==> src/rtl/mult_seq_ctl.sv <==
// Sequencer for the iterative shift-add multiplier (MULTU/MADDU): init pulse, WIDTH steps, HI/LO write.
// Optional MULT_PERF_CNT_EN adds a saturating stall_cycles counter output.
module mult_seq_ctl #(
    parameter int WIDTH = 32,
    parameter int CNT_W = 6
) (
    input  logic             clk,
    input  logic             rst_n,
    input  logic             start,
    input  logic [1:0]       op,
    input  logic             flush,
    input  logic             rd_hilo_req,
    output logic             accept,
    output logic             busy,
    output logic             mult_start,
    output logic             mult_step,
    output logic [CNT_W-1:0] step_cnt,
    output logic             acc_sel,
    output logic             hilo_we,
    output logic             done,
    output logic             stall,
`ifdef MULT_PERF_CNT_EN
    output logic [15:0]      stall_cycles,
`endif
    output logic [1:0]       state_dbg
);

    typedef enum logic [1:0] {
        S_IDLE = 2'd0,
        S_INIT = 2'd1,
        S_RUN  = 2'd2,
        S_WB   = 2'd3
    } state_t;

    // Handshake: a request is taken in the cycle where start=1, op is legal and accept=1.
    // The requester keeps start high until it sees accept; there is no separate ready.
    state_t state, state_nxt;
    logic   legal_req;
    logic   last_step;

    assign legal_req = start & ~op[1];
    assign last_step = (step_cnt == CNT_W'(WIDTH - 1));
    assign busy      = (state != S_IDLE);
    assign stall     = rd_hilo_req & busy;
    assign state_dbg = state;

    always_comb begin
        state_nxt  = state;
        accept     = 1'b0;
        mult_start = 1'b0;
        mult_step  = 1'b0;
        hilo_we    = 1'b0;
        done       = 1'b0;
        case (state)
            S_IDLE: begin
                if (legal_req && !flush && rst_n) begin
                    accept    = 1'b1;
                    state_nxt = S_INIT;
                end
            end
            S_INIT: begin
                mult_start = 1'b1;
                state_nxt  = flush ? S_IDLE : S_RUN;
            end
            S_RUN: begin
                mult_step = 1'b1;
                if (flush)          state_nxt = S_IDLE;
                else if (last_step) state_nxt = S_WB;
            end
            S_WB: begin
                if (flush) begin
                    state_nxt = S_IDLE;
                end else begin
                    // A reset edge closing this cycle drops the op, so no write.
                    hilo_we = rst_n;
                    done    = rst_n;
                    if (legal_req && rst_n) begin
                        accept    = 1'b1;
                        state_nxt = S_INIT;
                    end else begin
                        state_nxt = S_IDLE;
                    end
                end
            end
            default: state_nxt = S_IDLE;
        endcase
    end

    always_ff @(posedge clk) begin
        if (!rst_n) begin
            state    <= S_IDLE;
            step_cnt <= '0;
            acc_sel  <= 1'b0;
        end else begin
            state <= state_nxt;
            if (accept) acc_sel <= op[0];
            // step_cnt keeps its final count in WB/IDLE until the next op starts.
            if (flush && busy)         step_cnt <= '0;
            else if (accept)           step_cnt <= '0;
            else if (state == S_INIT)  step_cnt <= '0;
            else if (state == S_RUN)   step_cnt <= step_cnt + CNT_W'(1);
        end
    end

`ifdef MULT_PERF_CNT_EN
    always_ff @(posedge clk) begin
        if (!rst_n)                            stall_cycles <= '0;
        else if (stall && stall_cycles != 16'hFFFF) stall_cycles <= stall_cycles + 16'd1;
    end
`endif

endmodule

==> config.mk <==
export PLATFORM = asap7
export DESIGN_NAME = mult_seq_ctl
export DESIGN_NICKNAME = d
export VERILOG_FILES = /design/src/rtl/mult_seq_ctl.sv
export SDC_FILE = /design/constraint.sdc
export NUM_CORES = 1
export LEC_CHECK = 0
export BUFFER_PORTS_ARGS = -buffer_cell BUFx2_ASAP7_75t_R
export CAP_MARGIN = 20
export CORE_UTILIZATION = 33
export CORNER = TC
export DETAILED_ROUTE_END_ITERATION = 10
export GPL_ROUTABILITY_DRIVEN = 1
export GPL_TIMING_DRIVEN = 0
export SYNTH_ARGS = -nofsm -noshare
export SYNTH_HDL_FRONTEND = slang
export SYNTH_SLANG_ARGS = --single-unit
==> constraint.sdc <==
# times in ps, capacitances in fF
create_clock -name clk -period 250 [get_ports clk]
set_input_delay 12.5 -clock clk [delete_from_list [all_inputs] [get_ports clk]]
set_output_delay 12.5 -clock clk [all_outputs]
set_load 2 [all_outputs]
==> metrics.csv, run 1 <==
stage,metric,value,unit
run_status,status,"finished, final reports clean",
clock_tree,Post-CTS Setup Repair Bufs,0,
clock_tree,Sink Count,9,
sta,Final WS setup,9.87,ps
sta,clk_skew,2.73,ps
finish,net count reported at finish,96,
pwr,P_leak,10.2,nW
sta,Max Slew Vio Count,0,
sta,final hold vios,0,
die,Die Y,6.75,um
route,final WL,146,um
placed_design,HPWL Detailed,118,um
grt,grt ovf,0,
pwr,Total Power,0.0854,mW
placed_design,Port Buf Inserts,21,
route,via count,608,
grt,first-pass GRT wire length,231,um
clock_tree,CTS tree,done,
placed_design,dpl ws,27.7,ps
grt,vias in the first global route,632,
critical_path,Worst setup SP type,flip-flop,
critical_path,worst-path fanout max,9,
synthesis,post-synthesis instance area,7.44,um^2
min_path,hold crit path type,in -> reg,
synthesis,syn avg cell area,0.120,um^2
pwr,Net Sw Frac,24.7,%
die,Boundary Pins,23,
route,vias per cell,4.98,
min_path,hold_sp,rst_n,
synthesis,Synth Net Count,69,
clock_tree,clock slew at reported path FFs,20,ps
finish,FF/Latch Area,2.62,um^2
finish,area of the multi-input gates,3.76,um^2
synthesis,"Seq/Total Area, Yosys",35.3,%
clock_tree,Clock Latency Late Sink,39,ps
die,row count,17,
finish,final instance area,10.3,um^2
pwr,Psw,0.0211,mW
critical_path,Crit path required time,238,ps
route,DR pass1 iterations,3,
synthesis,Mapped Cells,62,
finish,fin util,47.9,%
run,maxcap violations,0,
grt,largest net degree at the start of global routing,11,
critical_path,CP arrival,228,ps
sta,Fmax,4160,MHz
clock_tree,deepest clock path buffer count,2,
sta,Fin Setup TNS,0,ps
synthesis,Synth cell types,20,
sta,Worst-Margin Slew,39.6,ps
clock_tree,H-tree levels,1,
grt,Global Route Usage Sum,4.10,%
critical_path,Setup CP Type,reg -> out,
finish,fillcell total,148,
sta,Period minus WS final,240,ps
sta,final setup vio count,0,
pwr,Clk pwr share,36.9,%
min_path,Hold Path Cell Cnt,2,
finish,antenna diode count,0,
pwr,proportion of power drawn by combinational gates,12.4,%
route,DRT antenna net count,0,
die,chip width,6.75,um
pwr,PD cells,8280,nW/um^2
clock_tree,Root Buffer,BUFx2,
pwr,Cell Int Power,0.0643,mW
finish,share of layout cells above drive strength 1,50.0,%
die,CORE AREA,21.6,um^2
sta,unrepaired setup endpoints after global routing,no,
synthesis,yosys warns,1,
critical_path,RR Startpoint,state_dbg[1],
critical_path,RR Endpoint,acc_sel,
route,Post-route DRC,0,
critical_path,reg2reg path depth,5,
clock_tree,CTS buffer count,3,
route,wire length per cell,1.20,um
pwr,maximum vdd ir drop,3.34,mV
critical_path,Worst Setup End Kind,primary output,
placed_design,GPL Wtd Cong,0.457,
die,Die ar.,45.5,um^2
placed_design,Post-DP Area,9.96,um^2
finish,area grow syn2layout,38.8,%
pwr,Flop pwr share,50.7,%
die,initial cell density of the core,34.5,%
min_path,Hold Crit Endpoint,step_cnt[4],
sta,Final Cycle Share,96.1,%
route,Iter 0 DRT Violations,20,
sta,Max-slew headroom,87.6,%
synthesis,Synth Register Bits,9,
critical_path,R2R setup slack,31,ps
## power groups by stage
stage / logic, mW / registers, mW / clock network (mW)
after floorplan: 0.00666 / 0.0449 / 0
after global placement: 0.0103 / 0.0449 / 0
after detailed placement: 0.0104 / 0.0450 / 0
after CTS: 0.0107 / 0.0433 / 0.0324
after global routing: 0.0111 / 0.0433 / 0.0333
final: 0.0106 / 0.0434 / 0.0315
## worst max-delay path: stages, from the launching register on
cell      delay, ps
DFFHQNx1         54
BUFx6f           25
XOR2x1           27
OR5x1            49
INVx2            11
BUFx2            21
## per-layer routing
metal	GRT usage [%]	wire (um)	up-vias
M1	-	-	257
M2	7.50	49	305
M3	7.47	67	28
M4	1.54	11	18
M5	3.94	17	0
M6	0	0	0
M7	0	0	-
## per-stage QoR
stage               instances  hold slack, ps
finish                    122            2.42
global route              122            1.26
CTS                       122            2.54
detailed placement        117            37.8
global placement          117            37.5
floorplan                  62            12.0
## logic make-up (layout without fill, tap and decap cells)
logic type	after synthesis	after routing	share of synthesized area, %
AND/OR/NAND/NOR	27	27	35.1
buffers and inverters	17	43	14.1
flip-flops	9	9	35.3
AO/OA/AOI/OAI	6	6	8.82
XOR/XNOR	3	3	6.67
## how the worst max path moves through the flow
stage	from	to	slack, ps	cells after the start
6_report	state_dbg[1]	accept	10	5
2_1_floorplan	state_dbg[1]	acc_sel	33	5
4_1_cts	state_dbg[1]	accept	4	5
5_1_grt	state_dbg[1]	accept	2	5
3_5_place_dp	state_dbg[1]	acc_sel	28	5
3_3_place_gp	state_dbg[1]	acc_sel	29	5
## what timing repair did
action	CTS	global route
endpoints found under the hold margin	1	0
setup endpoints to repair	0	1
hold buffers	1	0
gates resized for setup	0	0
## cell usage after synthesis (all sizes together)
cell type	number	area, um^2
XOR2	1	0.175
OAI21	1	0.117
DFFHQN	9	2.62
OR3	4	0.350
OR2	2	0.175
OA21	1	0.102
AND2	3	0.262
XNOR2	2	0.321
INV	13	0.612
AND4	5	0.510
OR5	2	0.233
OR4	3	0.306
OA211	3	0.350
AND3	3	0.262
BUF	4	0.437
NOR3	1	0.160
AO21	1	0.0875
NAND2	4	0.350
## area by class of cell
| class | count | share of cell area [%] |
|---|---|---|
| plain buffers | 4 | 4.24 |
| clock buffers | 4 | 2.82 |
| flip-flops and latches | 9 | 25.4 |
| well taps | 34 | 9.60 |
| repair buffers | 22 | 15.5 |
| inverters | 13 | 5.93 |
| multi-input cells | 36 | 36.4 |
## sequential cells by signal, summed over array words and instances (netlist names)
signal / cells
acc_sel: 1
state_dbg: 2
step_cnt: 6
## cells in the final DEF (no fill, tap or decap), drive strengths merged
| cell type | count |
|---|---|
| OAI21 | 1 |
| AND4 | 5 |
| OA21 | 1 |
| OA211 | 3 |
| DFFHQN | 9 |
| AND3 | 3 |
| XNOR2 | 2 |
| BUF | 30 |
| OR4 | 3 |
| OR3 | 4 |
| NOR3 | 1 |
| INV | 13 |
| XOR2 | 1 |
| OR2 | 2 |
| AND2 | 3 |
| NAND2 | 4 |
| OR5 | 2 |
| AO21 | 1 |
Power figures use the tool's default switching activity.
==> inputs of run 2 (changes only) <==
Settings changed: CTS_CLUSTER_SIZE set to 14, SETUP_SLACK_MARGIN set to 20.0.
==> metrics.csv, run 2 (synthesized netlist as in run 1, its figures left out) <==
stage,metric,value,unit
die,Die ar.,45.5,um^2
sta,unrepaired setup endpoints after global routing,yes,
pwr,Total Power,0.0858,mW
finish,area grow syn2layout,42.5,%
route,DR pass1 iterations,2,
pwr,PD cells,8100,nW/um^2
sta,Worst-Margin Slew,40.0,ps
critical_path,worst-path fanout max,3,
critical_path,R2R setup slack,36,ps
run_status,status,"finished, final reports clean",
clock_tree,Root Buffer,BUFx2,
route,DRT antenna net count,0,
route,via count,626,
critical_path,Setup CP Type,reg -> out,
sta,final hold vios,0,
critical_path,Crit path required time,238,ps
critical_path,RR Endpoint,acc_sel,
min_path,hold_sp,rst_n,
clock_tree,clock slew at reported path FFs,19,ps
sta,Fmax,4280,MHz
min_path,Hold Crit Endpoint,step_cnt[4],
finish,max reg flops,6,
die,CORE AREA,21.6,um^2
route,vias per cell,5.01,
placed_design,Port Buf Inserts,21,
clock_tree,deepest clock path buffer count,2,
placed_design,HPWL Detailed,118,um
route,M4 WL,12,um
sta,Max-slew headroom,87.5,%
die,initial cell density of the core,34.5,%
min_path,hold crit path type,in -> reg,
finish,"most common cell after layout, fill and taps aside",BUFx2,
clock_tree,H-tree levels,1,
sta,Max Slew Vio Count,0,
finish,antenna diode count,0,
critical_path,Crit path largest cell delay,54,ps
grt,vias in the first global route,651,
pwr,maximum vdd ir drop,3.37,mV
grt,grt ovf,0,
critical_path,CP arrival,221,ps
sta,Period minus WS final,233,ps
finish,most flop-heavy register,step_cnt,
route,M3 Wirelength,67,um
finish,share of layout cells above drive strength 1,51.6,%
critical_path,slowest CP cell,DFFHQNx1,
route,final WL,147,um
sta,Fin Setup TNS,0,ps
clock_tree,Clock Latency Late Sink,39,ps
grt,first-pass GRT wire length,237,um
sta,clk_skew,2.37,ps
route,Iter 0 DRT Violations,13,
clock_tree,CTS buffer count,3,
route,M2 WL,51,um
die,row count,17,
finish,net count reported at finish,99,
finish,fillcell total,152,
sta,Final Cycle Share,93.4,%
min_path,Hold Path Cell Cnt,2,
placed_design,GPL Wtd Cong,0.457,
clock_tree,CTS tree,done,
die,chip width,6.75,um
grt,largest net degree at the start of global routing,11,
sta,final setup vio count,0,
clock_tree,Sink Count,9,
run,maxcap violations,0,
route,Post-route DRC,0,
critical_path,Worst setup SP type,flip-flop,
pwr,P_leak,10.9,nW
die,Boundary Pins,23,
critical_path,reg2reg path depth,5,
finish,"commonest non-fill, non-tap cells in the layout","BUFx2 (27), INVx1 (10), DFFHQNx1 (9)",
critical_path,CP cell instances,"BUFx6f, XOR2x1, OR5x1, INVx2, BUFx3",
critical_path,RR Startpoint,state_dbg[1],
die,Die Y,6.75,um
grt,Global Route Usage Sum,4.22,%
route,wire length per cell,1.18,um
critical_path,Worst Setup End Kind,primary output,
run 2: critical path: cells and delay by family (launching register included):
family	cells	cell delay, ps
and+or+nand+nor	1	49
xor gates and xnor gates	1	26
DFF	1	54
buffers and inverters	3	53
run 2: repair_timing:
action                                  4_1_cts  5_1_grt
hold buffers                                  1        0
hold endpoints to repair                      1        0
endpoints found under the setup margin        1        1
gates resized for setup                       1        0
setup buffers                                 3        0
pin swaps                                     2        0
run 2: metal layers:
layer | global-route usage, % | part of all wire [%] | up-vias
M1 | - | - | 264
M2 | 7.59 | 35 | 313
M3 | 7.91 | 46 | 31
M4 | 1.73 | 8.2 | 18
M5 | 3.74 | 11 | 0
M6 | 0 | 0 | 0
M7 | 0 | 0 | -
run 2: worst max path at each step:
stage | from | slack (ps) | end | depth (start not counted)
5_1_grt | state_dbg[1] | 9 | accept | 5
6_report | state_dbg[1] | 17 | accept | 5
4_1_cts | state_dbg[1] | 15 | accept | 5
3_5_place_dp | state_dbg[1] | 28 | acc_sel | 5
3_3_place_gp | state_dbg[1] | 29 | acc_sel | 5
2_1_floorplan | state_dbg[1] | 33 | acc_sel | 5
run 2: area by class of cell:
cell class | instances | area, um^2 | area share [%]
plain buffers | 4 | 0.437 | 4.13
clock buffers | 4 | 0.292 | 2.75
inverters | 13 | 0.612 | 5.78
multi-input cells | 36 | 3.76 | 35.5
flip-flops and latches | 9 | 2.62 | 24.8
well taps | 34 | 0.991 | 9.35
repair buffers | 25 | 1.88 | 17.7
run 2: where the power goes:
part / internal, mW / switching (mW) / total (mW)
Sequential: 0.0432 / 0.000190 / 0.0434
Combinational: 0.00535 / 0.00574 / 0.0111
Clock: 0.0162 / 0.0152 / 0.0314
Total: 0.0647 / 0.0211 / 0.0858
run 2: stage by stage:
step	hold slack, ps	cell area, um^2	setup WS (ps)	util [%]	cells
detailed placement	37.8	9.96	27.7	46.2	117
finish	2.61	10.6	16.6	49.2	125
global route	1.28	10.6	8.66	49.2	125
CTS	2.54	10.6	15.2	49.2	125
floorplan	12.0	7.44	33.1	-	62
global placement	37.5	9.96	28.6	46.2	117
